### config.mk
export PLATFORM = ihp-sg13g2
export DESIGN_NAME = digital_clock_mux
export DESIGN_NICKNAME = d
export VERILOG_FILES = /design/src/rtl/digital_clock_pkg.sv /design/src/rtl/seg7_decoder.sv /design/src/rtl/digital_clock_mux.sv
export SDC_FILE = /design/constraint.sdc
export NUM_CORES = 1
export LEC_CHECK = 0
export ABC_AREA = 1
export BUFFER_PORTS_ARGS = -buffer_cell sg13g2_buf_2
export CAP_MARGIN = 20
export CORE_ASPECT_RATIO = 2
export CORE_MARGIN = 24
export CORE_UTILIZATION = 40
export CTS_BUF_LIST = sg13g2_buf_8 sg13g2_buf_16
export DETAILED_ROUTE_END_ITERATION = 7
export GPL_ROUTABILITY_DRIVEN = 0
export MAX_ROUTING_LAYER = Metal4
export PLACE_DENSITY = 0.71
export REMOVE_ABC_BUFFERS = 1
export SYNTH_ARGS = -nofsm -noshare
export SYNTH_HDL_FRONTEND = slang
export SYNTH_HIERARCHICAL = 1
export SYNTH_SLANG_ARGS = --single-unit
### constraint.sdc
create_clock -name clk -period 1.57 [get_ports clk]
set_clock_uncertainty 0.05 [all_clocks]
set_input_delay 0.157 -clock clk [delete_from_list [all_inputs] [get_ports clk]]
set_output_delay 0.157 -clock clk [all_outputs]
set_load 0.02 [all_outputs]
### src/rtl/digital_clock_pkg.sv
// Shared definitions for the digital_clock_mux timekeeper.
//   - SEG_* : active-high 7-segment patterns, bit order {g,f,e,d,c,b,a}
//   - CODE_BLANK : digit code that the decoder renders with all segments off
//   - DIG_* : logical digit positions, 6-digit layout (0 = rightmost)
//   - DIG4_OFFSET : added to the scan index in the 4-digit layout so the
//                   same position map skips the seconds digits
//   - to_12h()    : 24h hour -> 12h display hour (0 -> 12, 13..23 -> 1..11)
//   - bcd_split() : 0..59 -> {tens, units}
package digital_clock_pkg;

    localparam logic [6:0] SEG_0     = 7'h3F;
    localparam logic [6:0] SEG_1     = 7'h06;
    localparam logic [6:0] SEG_2     = 7'h5B;
    localparam logic [6:0] SEG_3     = 7'h4F;
    localparam logic [6:0] SEG_4     = 7'h66;
    localparam logic [6:0] SEG_5     = 7'h6D;
    localparam logic [6:0] SEG_6     = 7'h7D;
    localparam logic [6:0] SEG_7     = 7'h07;
    localparam logic [6:0] SEG_8     = 7'h7F;
    localparam logic [6:0] SEG_9     = 7'h6F;
    localparam logic [6:0] SEG_BLANK = 7'h00;

    localparam logic [3:0] CODE_BLANK = 4'hF;

    localparam logic [2:0] DIG_SEC_U = 3'd0;
    localparam logic [2:0] DIG_SEC_T = 3'd1;
    localparam logic [2:0] DIG_MIN_U = 3'd2;
    localparam logic [2:0] DIG_MIN_T = 3'd3;
    localparam logic [2:0] DIG_HR_U  = 3'd4;
    localparam logic [2:0] DIG_HR_T  = 3'd5;

    localparam logic [2:0] DIG4_OFFSET = 3'd2;

    typedef struct packed {
        logic [3:0] tens;
        logic [3:0] units;
    } bcd_t;

    function automatic logic [4:0] to_12h(input logic [4:0] hour);
        if (hour == 5'd0) begin
            return 5'd12;
        end
        if (hour > 5'd12) begin
            return hour - 5'd12;
        end
        return hour;
    endfunction

    // Comparison chain instead of a divider: the input never exceeds 59.
    function automatic bcd_t bcd_split(input logic [5:0] value);
        bcd_t r;
        if (value >= 6'd50)      r.tens = 4'd5;
        else if (value >= 6'd40) r.tens = 4'd4;
        else if (value >= 6'd30) r.tens = 4'd3;
        else if (value >= 6'd20) r.tens = 4'd2;
        else if (value >= 6'd10) r.tens = 4'd1;
        else                     r.tens = 4'd0;
        r.units = 4'(value - 6'(r.tens) * 6'd10);
        return r;
    endfunction

endpackage

### src/rtl/seg7_decoder.sv
// Combinational digit-code to 7-segment decoder.
//   code : 4-bit digit code, 0..9 or CODE_BLANK (any other value also blanks)
//   seg  : active-high segments {g,f,e,d,c,b,a}
module seg7_decoder
    import digital_clock_pkg::*;
(
    input  logic [3:0] code,
    output logic [6:0] seg
);

    always_comb begin
        seg = SEG_BLANK;
        case (code)
            4'd0:    seg = SEG_0;
            4'd1:    seg = SEG_1;
            4'd2:    seg = SEG_2;
            4'd3:    seg = SEG_3;
            4'd4:    seg = SEG_4;
            4'd5:    seg = SEG_5;
            4'd6:    seg = SEG_6;
            4'd7:    seg = SEG_7;
            4'd8:    seg = SEG_8;
            4'd9:    seg = SEG_9;
            default: seg = SEG_BLANK;
        endcase
    end

endmodule

### src/rtl/digital_clock_mux.sv
// Hours/minutes/seconds timekeeper with a time-multiplexed 7-segment display.
// Time is kept internally in 24h form; 12h conversion is display-only.
//
// Ports:
//   clk, rst_n : system clock, asynchronous active-low reset
//   en         : count enable (0 freezes time, scanning continues)
//   mode_24h   : 1 = 24h display, 0 = 12h display with blanked leading zero
//   inc_hr     : async button, hours +1 mod 24
//   inc_min    : async button, minutes +1 mod 60 (no carry)
//   clr_sec    : async button, seconds and prescaler cleared
//   seg, dp    : registered segments {g,f,e,d,c,b,a} and colon/decimal point
//   dig_en     : registered one-hot digit enable, bit 0 = rightmost digit
//   pm         : registered, hour >= 12 (independent of display mode)
//   sec_tick   : one-cycle pulse in the cycle the prescaler wraps; the time
//                counters take the new second at the end of that cycle
module digital_clock_mux
    import digital_clock_pkg::*;
#(
    parameter int CLK_HZ         = 10000000,
    parameter int SCAN_DIV       = 10000,
    parameter int NUM_DIGITS     = 6,
    parameter bit SEG_ACTIVE_LOW = 1'b0,
    parameter bit DIG_ACTIVE_LOW = 1'b0
) (
    input  logic                  clk,
    input  logic                  rst_n,
    input  logic                  en,
    input  logic                  mode_24h,
    input  logic                  inc_hr,
    input  logic                  inc_min,
    input  logic                  clr_sec,
    output logic [6:0]            seg,
    output logic                  dp,
    output logic [NUM_DIGITS-1:0] dig_en,
    output logic                  pm,
    output logic                  sec_tick
);

    localparam int PRESC_W = $clog2(CLK_HZ);
    localparam int SCAN_W  = $clog2(SCAN_DIV);
    localparam int IDX_W   = $clog2(NUM_DIGITS);

    localparam logic [PRESC_W-1:0] PRESC_MAX = PRESC_W'(CLK_HZ - 1);
    localparam logic [SCAN_W-1:0]  SCAN_MAX  = SCAN_W'(SCAN_DIV - 1);
    localparam logic [IDX_W-1:0]   IDX_MAX   = IDX_W'(NUM_DIGITS - 1);

    // ------------------------------------------------------------------
    // Button synchronisers: [0] and [1] are the 2-flop synchroniser, [2]
    // is the previous synchronised value for rising-edge detection.
    // ------------------------------------------------------------------
    logic [2:0] hr_sync;
    logic [2:0] min_sync;
    logic [2:0] clr_sync;
    logic       hr_pulse;
    logic       min_pulse;
    logic       clr_pulse;

    always_ff @(posedge clk or negedge rst_n) begin
        if (!rst_n) begin
            hr_sync  <= '0;
            min_sync <= '0;
            clr_sync <= '0;
        end else begin
            hr_sync  <= {hr_sync[1:0], inc_hr};
            min_sync <= {min_sync[1:0], inc_min};
            clr_sync <= {clr_sync[1:0], clr_sec};
        end
    end

    assign hr_pulse  = hr_sync[1]  & ~hr_sync[2];
    assign min_pulse = min_sync[1] & ~min_sync[2];
    assign clr_pulse = clr_sync[1] & ~clr_sync[2];

    // ------------------------------------------------------------------
    // Prescaler and time counters
    // ------------------------------------------------------------------
    logic [PRESC_W-1:0] presc_q;
    logic [5:0]         sec_q;
    logic [5:0]         min_q;
    logic [4:0]         hr_q;
    logic               presc_wrap;
    logic               tick;
    logic               sec_wrap;
    logic               min_wrap;

    assign presc_wrap = en && (presc_q == PRESC_MAX);
    // A clear landing on the wrap cycle wins: no second is counted.
    assign tick       = presc_wrap && !clr_pulse;
    assign sec_tick   = tick;
    assign sec_wrap   = tick && (sec_q == 6'd59);
    // A manual minute step replaces the carry into minutes, so it also
    // cannot produce a carry into hours.
    assign min_wrap   = sec_wrap && !min_pulse && (min_q == 6'd59);

    always_ff @(posedge clk or negedge rst_n) begin
        if (!rst_n) begin
            presc_q <= '0;
            sec_q   <= '0;
            min_q   <= '0;
            hr_q    <= '0;
            pm      <= 1'b0;
        end else begin
            if (clr_pulse || presc_wrap) begin
                presc_q <= '0;
            end else if (en) begin
                presc_q <= presc_q + 1'b1;
            end

            if (clr_pulse) begin
                sec_q <= '0;
            end else if (tick) begin
                sec_q <= (sec_q == 6'd59) ? 6'd0 : sec_q + 6'd1;
            end

            // Increment and carry merge into a single +1.
            if (min_pulse || sec_wrap) begin
                min_q <= (min_q == 6'd59) ? 6'd0 : min_q + 6'd1;
            end

            if (hr_pulse || min_wrap) begin
                hr_q <= (hr_q == 5'd23) ? 5'd0 : hr_q + 5'd1;
            end

            pm <= (hr_q >= 5'd12);
        end
    end

    // ------------------------------------------------------------------
    // Scan counter and digit index
    // ------------------------------------------------------------------
    logic [SCAN_W-1:0] scan_cnt_q;
    logic [IDX_W-1:0]  idx_q;

    always_ff @(posedge clk or negedge rst_n) begin
        if (!rst_n) begin
            scan_cnt_q <= '0;
            idx_q      <= '0;
        end else if (scan_cnt_q == SCAN_MAX) begin
            scan_cnt_q <= '0;
            idx_q      <= (idx_q == IDX_MAX) ? '0 : idx_q + 1'b1;
        end else begin
            scan_cnt_q <= scan_cnt_q + 1'b1;
        end
    end

    // ------------------------------------------------------------------
    // Digit selection
    // ------------------------------------------------------------------
    logic [4:0]            hr_disp;
    bcd_t                  hr_bcd;
    bcd_t                  min_bcd;
    bcd_t                  sec_bcd;
    logic [2:0]            pos;
    logic [3:0]            code;
    logic                  dp_raw;
    logic [NUM_DIGITS-1:0] dig_raw;
    logic [6:0]            seg_raw;

    always_comb begin
        hr_disp = mode_24h ? hr_q : to_12h(hr_q);
        hr_bcd  = bcd_split({1'b0, hr_disp});
        min_bcd = bcd_split(min_q);
        sec_bcd = bcd_split(sec_q);
        // The 4-digit layout is the 6-digit layout shifted past the seconds.
        pos     = 3'(idx_q) + ((NUM_DIGITS == 4) ? DIG4_OFFSET : 3'd0);
        code    = CODE_BLANK;
        dp_raw  = 1'b0;
        case (pos)
            DIG_SEC_U: code = sec_bcd.units;
            DIG_SEC_T: code = sec_bcd.tens;
            DIG_MIN_U: begin
                code   = min_bcd.units;
                dp_raw = (NUM_DIGITS == 6) && !sec_q[0];
            end
            DIG_MIN_T: code = min_bcd.tens;
            DIG_HR_U: begin
                code   = hr_bcd.units;
                dp_raw = !sec_q[0];
            end
            DIG_HR_T: begin
                code = (!mode_24h && (hr_bcd.tens == 4'd0)) ? CODE_BLANK : hr_bcd.tens;
            end
            default: code = CODE_BLANK;
        endcase
        // First cycle of each slot keeps every digit off to avoid ghosting.
        dig_raw = (scan_cnt_q == '0) ? '0 : (NUM_DIGITS'(1) << idx_q);
    end

    seg7_decoder u_dec (
        .code (code),
        .seg  (seg_raw)
    );

    // ------------------------------------------------------------------
    // Output registers with polarity applied
    // ------------------------------------------------------------------
    always_ff @(posedge clk or negedge rst_n) begin
        if (!rst_n) begin
            seg    <= {7{SEG_ACTIVE_LOW}};
            dp     <= SEG_ACTIVE_LOW;
            dig_en <= {NUM_DIGITS{DIG_ACTIVE_LOW}};
        end else begin
            seg    <= seg_raw ^ {7{SEG_ACTIVE_LOW}};
            dp     <= dp_raw ^ SEG_ACTIVE_LOW;
            dig_en <= dig_raw ^ {NUM_DIGITS{DIG_ACTIVE_LOW}};
        end
    end

endmodule

==> results of run 1 <==
-- layout make-up --
type / instances / area share (%)
clock inverters: 14 / 0.771
clock buffers: 17 / 7.58
repair buffers: 139 / 11.7
inverters: 72 / 4.35
flip-flops and latches: 82 / 40.7
multi-input cells: 365 / 34.9
-- power by group through the flow --
stage | clock, mW | sequential [mW] | combinational, mW
2_1_floorplan | 0 | 3.35 | 0.767
3_3_place_gp | 0 | 3.29 | 1.27
3_5_place_dp | 0 | 3.30 | 1.32
4_1_cts | 2.28 | 3.29 | 1.44
5_1_grt | 2.38 | 3.31 | 1.70
6_report | 2.23 | 3.29 | 1.54
-- through the flow --
| step | setup WS, ns | hold WS, ns | instance area, sq um | utilization [%] | TNS (ns) |
|---|---|---|---|---|---|
| after CTS | -0.0167 | 0.0454 | 9570 | 50.4 | -0.0304 |
| after detailed placement | -0.175 | 0.136 | 8540 | 45.0 | -1.11 |
| final | -0.0684 | 0.0591 | 9890 | 52.1 | -0.407 |
| after global placement | -0.0499 | 0.134 | 8540 | 45.0 | -0.251 |
| after floorplan | -0.00408 | 0.134 | 7740 | - | -0.0144 |
| after global routing | -0.188 | 0.0548 | 9890 | 52.1 | -1.75 |
-- timing repair --
| item | CTS | global route |
|---|---|---|
| hold endpoints to repair | 3 | 0 |
| pin swaps | 15 | 25 |
| setup buffers | 9 | 30 |
| resized for setup | 26 | 23 |
| hold buffers | 3 | 0 |
| setup endpoints to repair | 8 | 22 |
-- path summary, 6_finish.rpt --
kind                             start     endpoint  slack [ns]  depth (start not counted)
hold / removal                   rst_n   presc_q[8]        0.06                          1
setup reg to reg               hr_q[2]       seg[1]       -0.07                         18
max in group asynchronous        rst_n     min_q[5]        0.90                          3
hold reg to reg            min_sync[0]  min_sync[1]        0.14                          0
setup / recovery               hr_q[2]       seg[1]       -0.07                         18
min in group clk           min_sync[0]  min_sync[1]        0.14                          0
-- routing by layer --
metal / routed length, microns / vias up / track usage (%)
Metal1: - / 2099 / -
Metal2: 9140 / 1755 / 16.8
Metal3: 4570 / 146 / 6.30
Metal4: 817 / 0 / 0.263
Metal5: 0 / - / -
-- registers in the layout, summed over array words and instances (netlist names), 5 cells and up --
name,flops
scan_cnt_q,14
presc_q,24
dig_en,6
sec_q,6
seg,7
hr_q,5
min_q,6
-- synthesized netlist by cell type, drive strengths merged --
library cell  count  area (sq um)
dfrbpq           82          4020
nand2           103           798
nand4            11           120
nand3b            1          12.7
xnor2            15           218
nor2             65           497
nor2b            17           169
a22oi             4          43.4
and3              2          25.4
xor2              3          43.5
buf               6          61.7
nor4              9           109
inv              72           414
nor3             35           347
nand2b            9          81.6
o21ai            21           191
nand3            28           254
and2              1          9.07
a221oi            2          29.0
a21oi            39           365
-- cell families (layout without fill, tap and decap cells) --
family,Yosys count,in the layout
XOR/XNOR,18,18
AND/OR/NAND/NOR,281,281
AO/OA/AOI/OAI,66,66
buffers and inverters,78,242
flip-flops,82,82
==> flow_metrics.py, run 1 <==
metrics = {
    "routing": {
        "wirelength_microns": 14500,
        "wire_per_inst_microns": 21.1,
        "vias": 4000,
        "first_pass_iters": 4,
        "route.detailed.drc": 0,
        "drt.antenna.violating_nets": 0,
        "drt-initial-drc-count": 243,
        "viasPerCell": 5.81,
    },
    "flow_run": {
        "cap_violations": 0,
    },
    "clock_network": {
        "insertion_delay_ns": 0.30,
        "cts_tree": "done",
        "clk_path_buf_depth": 2,
        "path_clk_slew_ns": 0.03,
        "numCtsBuffers": 17,
        "cts_root_buf": "buf_8",
        "cts.sinks": 82,
        "cts.htree.levels": 4,
    },
    "grt": {
        "grt_pass1_vias": 3672,
        "grt_max_degree": 17,
        "grt_first_pass_wirelength_microns": 22900,
        "grt_overflow": 0,
        "track_usage_pct": 7.66,
        "antenna_found_initial": 0,
    },
    "sta": {
        "hold_viol": 0,
        "rsz0062_at_grt": "yes",
        "tightest_slew_ns": 0.312,
        "timing.final.crit_share_pct": 104,
        "setup_violations": 7,
        "post-route-min-period_ns": 1.64,
        "fanout_violations": 1,
        "fmax_ghz": 0.610,
        "fin_ws_ns": -0.0684,
        "maxSlewViolCount": 0,
        "slew_headroom_pct": 87.6,
    },
    "logic_synthesis": {
        "synth_comb_area_leader": "simple AND/OR/NAND/NOR gates",
        "ys_ff_latch": 82,
        "netlist_instances": 525,
        "yosysSeqAreaShare_pct": 51.5,
        "synth_compound_area_share_pct": 8.04,
        "ys_warn_count": 4,
        "avgSynthCellArea_sq_um": 14.9,
        "synth_area_sq_um": 7800,
        "synth-simple-area-share_pct": 31.0,
        "synth_mux_area_share_pct": 0,
        "yosysUniqueCellTypes": 30,
        "synth_xor_area_share_pct": 3.35,
    },
    "worst_hold_path": {
        "holdCritPathClass": "in2async",
    },
    "floorplanning": {
        "die_x_microns": 147,
        "core-area_sq_um": 19000,
        "die-area_sq_um": 36000,
        "pin_count": 23,
        "die_h_microns": 246,
        "rows": 51,
        "num_tap_cells": 0,
        "start_util_pct": 41.1,
    },
    "finish": {
        "final_cell_mix": "99 x buf_1, 76 x dfrbpq_1, 73 x inv_1, 73 x nand2_1, 55 x nor2_1",
        "filler_cell_count": 1068,
        "final_common_cell": "buf_1",
        "seq_area_sq_um": 4030,
        "fin_cells": 689,
        "diodes": 0,
        "syn_to_final_growth_pct": 26.7,
        "multi_input_area_sq_um": 3450,
        "drive_gt1_share_pct": 19.6,
        "finalNetCount": 684,
    },
    "critical_path": {
        "path_buf_inv": 6,
        "crit_type": "reg2reg",
        "worstPathMaxFanout": 5,
        "cp_common_cell": "nand2_2",
        "cpLargestDelayFamily": "simple AND/OR/NAND/NOR gates",
        "startpoint_type": "register",
        "crit_arrival_ns": 1.76,
        "path_cells": "buf_2 -> buf_8 -> inv_1 -> nand2_1 -> nand2_1 -> nand2_1 -> nand2_2 -> inv_2 -> nand2b_2 -> nand2_2 -> nand3_1 -> o21ai_1 -> nand2_2 -> inv_2 -> nand2_2 -> nand2_2 -> inv_4 -> a21oi_2",
        "required_ns": 1.69,
        "max_stage_delay_ns": 0.20,
        "cp_slowest_cell": "dfrbpq_2",
        "end_kind": "register",
    },
    "pwr": {
        "p_per_area_nw_per_um2": 714,
        "p_clk_share_pct": 31.6,
        "seqPwrFrac_pct": 46.6,
        "power_switching_mw": 1.72,
        "p_comb_share_pct": 21.8,
        "p_int_mw": 5.34,
        "peakVddDrop_mv": 8.43,
        "power.total_mw": 7.06,
        "p_leak_nw": 628,
        "switching_share_pct": 24.4,
    },
    "place": {
        "dp_hpwl_microns": 10900,
        "numPortBuffers": 22,
        "dp.cells": 617,
    },
    "status": {
        "violations": "max-fanout violations, negative setup slack",
        "run_status": "complete, but fails checks",
    },
}
(Power assumes the default switching activity.)
==> inputs of run 2 (changes only) <==
- CORE_UTILIZATION: 40 -> 45
- PLACE_DENSITY: 0.71 -> 0.77
==> run 2 against run 1 <==
Net effect:
- the run still ends with max-fanout violations, negative setup slack unresolved
- core utilization increased by 6.1 points
- die area decreased by 8.3%
- critical path depth decreased by 1
- clock-buffer cell count unchanged
- hold slack got worse by 0.023 ns
- maximum frequency increased by 0.99%
- via count decreased by 0.95%
- global-route usage increased by 0.69 points
==> flow_metrics.py, run 2 (synthesized netlist as in run 1, its figures left out) <==
metrics = {
    "routing": {
        "route.detailed.drc": 0,
        "drt-initial-drc-count": 270,
        "first_pass_iters": 4,
        "viasPerCell": 5.87,
        "drt.antenna.violating_nets": 0,
        "wire_per_inst_microns": 20.5,
        "wirelength_microns": 13800,
        "vias": 3962,
    },
    "sta": {
        "rsz0062_at_grt": "yes",
        "fmax_ghz": 0.616,
        "fanout_violations": 1,
        "maxSlewViolCount": 0,
        "tightest_slew_ns": 0.258,
        "fin_ws_ns": -0.0522,
        "setup_violations": 7,
        "slew_headroom_pct": 89.7,
        "hold_viol": 0,
        "post-route-min-period_ns": 1.62,
        "timing.final.crit_share_pct": 103,
    },
    "worst_hold_path": {
        "holdCritPathClass": "in2async",
    },
    "pwr": {
        "p_leak_nw": 505,
        "seqPwrFrac_pct": 46.4,
        "p_int_mw": 5.38,
        "peakVddDrop_mv": 7.65,
        "p_comb_share_pct": 22.3,
        "power_switching_mw": 1.74,
        "switching_share_pct": 24.4,
        "p_clk_share_pct": 31.3,
        "p_per_area_nw_per_um2": 726,
    },
    "finish": {
        "final_cell_mix": "84 x buf_1, 71 x inv_1, 68 x dfrbpq_1",
        "final_common_cell": "buf_1",
        "finalNetCount": 670,
        "top_register": "presc_q",
        "largest_reg_flops": 24,
        "diodes": 0,
        "design_area_sq_um": 9790,
        "drive_gt1_share_pct": 22.8,
        "final_util_pct": 58.3,
        "syn_to_final_growth_pct": 25.5,
        "fin_cells": 675,
        "largest_registers": "presc_q: 24 flops, scan_cnt_q: 14 flops, seg: 7 flops",
    },
    "place": {
        "numPortBuffers": 22,
        "dp_hpwl_microns": 10300,
        "dpl_cell_area_sq_um": 8470,
        "dp.cells": 612,
    },
    "floorplanning": {
        "die_h_microns": 234,
        "start_util_pct": 46.4,
        "num_tap_cells": 0,
        "core-area_sq_um": 16800,
        "rows": 48,
        "die_x_microns": 141,
        "pin_count": 23,
        "die-area_sq_um": 33100,
    },
    "critical_path": {
        "end_kind": "register",
        "cp-startpoint": "hr_q[2]",
        "startpoint_type": "register",
        "crit_arrival_ns": 1.76,
        "timing.rr.start": "hr_q[2]",
        "required_ns": 1.70,
        "cp_slowest_cell": "dfrbpq_2",
        "max_stage_delay_ns": 0.19,
        "crit_type": "reg2reg",
        "worstPathMaxFanout": 5,
        "path_cells": "buf_1 -> nor2_2 -> nand2b_1 -> nand3_1 -> nand2_2 -> nand2b_1 -> nand2_2 -> nand3_1 -> buf_4 -> o21ai_1 -> nand2_1 -> nand2_2 -> inv_8 -> nor2_2 -> nor2_2 -> nor2b_2 -> nor2b_1",
    },
    "clock_network": {
        "numCtsBuffers": 17,
        "cts.htree.levels": 4,
        "path_clk_slew_ns": 0.03,
        "insertion_delay_ns": 0.30,
        "cts_root_buf": "buf_8",
        "cts.sinks": 82,
        "clk_path_buf_depth": 2,
        "cts_tree": "done",
    },
    "flow_run": {
        "cap_violations": 0,
    },
    "grt": {
        "grt_overflow": 0,
        "track_usage_pct": 8.34,
        "grt_max_degree": 17,
        "grt_first_pass_wirelength_microns": 22700,
        "antenna_found_initial": 0,
        "grt_pass1_vias": 3818,
    },
    "status": {
        "violations": "max-fanout violations, negative setup slack",
        "run_status": "complete, but fails checks",
    },
}
run 2: changes by cell type in the layout (fill, tap and decap cells not counted), sizes merged:
cell,before,now
buf,153,139
run 2: layout make-up:
class	instances	area (sq um)
clock buffers	17	749
clock inverters	14	76.2
fillers	882	7020
inverters	72	441
multi-input cells	365	3470
flip-flops and latches	82	4040
repair buffers	125	1010
run 2: path summary, 6_finish.rpt:
check                              end  slack (ns)  depth (start not counted)
min in group clk            presc_q[6]        0.04                          2
max reg2reg                     seg[3]       -0.05                         17
max in group asynchronous   hr_sync[1]        0.93                          3
min reg2reg                min_sync[1]        0.14                          0
max                             seg[3]       -0.05                         17
min                         presc_q[2]        0.04                          1
run 2: repair_timing:
| item | in CTS | in global routing |
|---|---|---|
| hold endpoints to repair | 3 | 0 |
| gates cloned | 0 | 0 |
| resized for setup | 30 | 41 |
| pin swaps | 18 | 27 |
| endpoints found under the setup margin | 11 | 21 |
| hold buffers | 3 | 0 |
| setup buffers | 13 | 17 |
run 2: power groups by stage:
stage	Clock (mW)	Combinational [mW]	Sequential, mW
after floorplan	0	0.767	3.35
after global placement	0	1.25	3.28
after detailed placement	0	1.31	3.29
after CTS	2.26	1.46	3.28
after global routing	2.34	1.75	3.32
final	2.23	1.59	3.30
run 2: worst max-delay path: cells and delay by family (launching register included):
kind | cells | cell delay (ns)
and+or+nand+nor | 13 | 0.99
AOI/OAI and AO/OA | 1 | 0.06
buffers and inverters | 3 | 0.23
DFF | 1 | 0.19
run 2: through the flow:
stage | total power [mW] | setup WS [ns] | TNS, ns | hold slack, ns
after CTS | 7.00 | -0.00890 | -0.0318 | 0.0223
final | 7.11 | -0.0522 | -0.299 | 0.0356
after global routing | 7.41 | -0.176 | -1.27 | 0.0246
after global placement | 4.53 | -0.0515 | -0.344 | 0.134
after detailed placement | 4.60 | -0.186 | -1.26 | 0.134
after floorplan | 4.12 | -0.00408 | -0.0144 | 0.134
run 2: per-layer routing:
metal   up-vias  global-route usage [%]  routed length [microns]
Metal4        0                   0.321                      970
Metal5        -                       -                        0
Metal1     2070                       -                        -
Metal2     1743                    17.9                     8120
Metal3      149                    7.15                     4730
==> inputs of run 3 (changes only) <==
- SYNTH_HIERARCHICAL: 1 -> default
==> run 3 against run 2 <==
Net effect:
- the flow still finishes with violations (max-fanout violations, negative setup slack)
- cell count rose by 5.5%
- global-route usage increased by 0.32 points
- first-iteration DRC count up 3.3%
- total power fell by 3.8%
- clock power about the same
- register-to-register slack worse by 0.09 ns
- non-clock buffer count rose by 22
- core utilization about the same
- die area grew 1.3%
- sequential share of layout area shrank 1.3 points
- sequential power shrank 2%
==> flow_metrics.py, run 3 <==
metrics = {
    "status": {
        "run_status": "complete, but fails checks",
        "violations": "max-fanout violations, negative setup slack",
    },
    "critical_path": {
        "end_kind": "register",
        "rrSetupSlack_ns": -0.14,
        "path_buf_inv": 2,
        "required_ns": 1.70,
        "path_cells": "inv_2 -> nand2_1 -> nand3_1 -> nand2_1 -> nand2_2 -> nand2_2 -> nand3_1 -> nand3_1 -> nand2b_2 -> nand2b_2 -> nand3_1 -> nor2_2 -> nor2_2 -> inv_1 -> nor2b_2",
        "cp_common_cell": "nand3_1",
        "crit_arrival_ns": 1.84,
        "max_stage_delay_ns": 0.20,
        "crit_type": "reg2reg",
        "r2r-end": "seg[3]",
        "worstPathMaxFanout": 6,
        "cpLargestDelayFamily": "simple AND/OR/NAND/NOR gates",
        "startpoint_type": "register",
        "cp_slowest_cell": "dfrbpq_2",
        "worstRegToRegCells": 15,
        "timing.rr.start": "hr_q[4]",
    },
    "finish": {
        "final_common_cell": "buf_1",
        "final_util_pct": 58.3,
        "syn_to_final_growth_pct": 27.2,
        "largest_registers": "presc_q: 24 flops, scan_cnt_q: 14 flops, seg: 7 flops",
        "design_area_sq_um": 10100,
        "diodes": 0,
        "final_cell_mix": "107 x buf_1, 84 x inv_1, 73 x dfrbpq_1",
        "top_register": "presc_q",
        "largest_reg_flops": 24,
        "drive_gt1_share_pct": 21.9,
        "finalNetCount": 707,
    },
    "place": {
        "post-place-ws_ns": -0.115,
        "dp_hpwl_microns": 11100,
        "dpl_cell_area_sq_um": 8660,
        "numPortBuffers": 22,
    },
    "logic_synthesis": {
        "yosysUniqueCellTypes": 33,
        "yosysTopAreaCell": "dfrbpq_1",
        "synth_top_area_share_pct": 50.6,
        "synth_area_sq_um": 7940,
        "yosys-top-cells-area": "dfrbpq_1 51%, nand2_1 9.0%, nor2_1 6.3%",
        "ys.flop_type": "dfrbpq_1",
        "avgSynthCellArea_sq_um": 14.5,
        "ys_warn_count": 1,
        "netlist_instances": 549,
        "ys_ff_latch": 82,
        "yosys-top-cells-count": "99 x nand2_1, 82 x dfrbpq_1, 76 x inv_1",
        "synth_most_common_cell": "nand2_1",
        "yosysSeqAreaShare_pct": 50.6,
    },
    "pwr": {
        "power.total_mw": 6.84,
        "p_leak_nw": 513,
        "peakVddDrop_mv": 5.61,
        "p_per_area_nw_per_um2": 678,
    },
    "sta": {
        "slew_headroom_pct": 86.5,
        "tightest_slew_ns": 0.337,
        "rsz0062_at_grt": "yes",
        "timing.final.crit_share_pct": 109,
        "fmax_ghz": 0.585,
        "post-route-min-period_ns": 1.71,
        "maxSlewViolCount": 0,
        "fin_ws_ns": -0.140,
        "hold_viol": 0,
        "setup_violations": 17,
        "fanout_violations": 1,
    },
    "floorplanning": {
        "die_h_microns": 236,
        "num_tap_cells": 0,
        "die_x_microns": 142,
        "pin_count": 23,
        "rows": 49,
        "start_util_pct": 45.8,
        "die-area_sq_um": 33500,
        "core-area_sq_um": 17300,
    },
    "clock_network": {
        "clk_path_buf_depth": 2,
        "path_clk_slew_ns": 0.03,
        "insertion_delay_ns": 0.30,
        "cts_tree": "done",
        "numCtsBuffers": 17,
        "cts_root_buf": "buf_8",
        "cts.sinks": 82,
        "cts.htree.levels": 4,
    },
    "routing": {
        "route.metal3.wl_microns": 4830,
        "wire_per_inst_microns": 21.4,
        "viasPerCell": 5.93,
        "wirelength_microns": 15200,
        "wl_metal4_microns": 1160,
        "route.detailed.drc": 0,
        "drt.antenna.violating_nets": 0,
        "first_pass_iters": 5,
        "vias": 4222,
        "drt-initial-drc-count": 279,
        "wl_metal2_microns": 9210,
    },
    "flow_run": {
        "cap_violations": 0,
    },
    "worst_hold_path": {
        "holdCritPathClass": "in2async",
    },
    "grt": {
        "grt_overflow": 0,
        "track_usage_pct": 8.66,
        "grt_max_degree": 17,
        "grt_first_pass_wirelength_microns": 23400,
        "grt_pass1_vias": 3812,
        "antenna_found_initial": 0,
    },
}
==> run 3: kinds of logic after synthesis <==
family	share of synthesized area (%)
compound gates	6.53
simple gates	31.9
buf+inv	7.49
flops	50.6
xor+xnor	3.47
==> run 3: timing repair <==
item | 4_1_cts | 5_1_grt
gates resized for setup | 15 | 73
pin swaps | 15 | 39
setup buffers | 14 | 22
hold buffers | 3 | 0
endpoints found under the setup margin | 17 | 46
endpoints found under the hold margin | 3 | 0
==> run 3: cell type report <==
class	count	area, sq um
multi-input cells	374	3620
flip-flops and latches	82	4030
clock inverters	14	76.2
clock buffers	17	749
inverters	78	443
repair buffers	147	1180
fillers	934	7240
==> run 3: routing by layer <==
metal | global-route usage, % | up-vias | share of wire [%]
Metal1 | - | 2146 | -
Metal2 | 19.0 | 1887 | 61
Metal3 | 6.83 | 189 | 32
Metal4 | 0.667 | 0 | 7.7
Metal5 | - | - | 0
==> run 3: how the worst max path moves through the flow <==
stage,startpoint,end,depth (start not counted)
floorplan,presc_q[2],presc_q[17],10
global placement,presc_q[3],presc_q[18],12
detailed placement,presc_q[2],presc_q[18],12
CTS,presc_q[3],hr_q[4],13
global route,hr_q[3],seg[1],15
finish,hr_q[4],seg[3],15
==> run 3: power by group <==
group	switching (mW)	total (mW)	internal [mW]
clock	0.682	2.23	1.55
sequential	0.107	3.25	3.14
combinational	0.831	1.37	0.534
==> run 3: stage by stage <==
stage	setup TNS (ns)	instances	hold WS, ns
2_1_floorplan	0	534	0.134
3_3_place_gp	-0.161	649	0.134
3_5_place_dp	-0.611	649	0.136
4_1_cts	-0.507	697	0.0699
5_1_grt	-4.69	712	0.0889
6_report	-1.11	712	0.0840
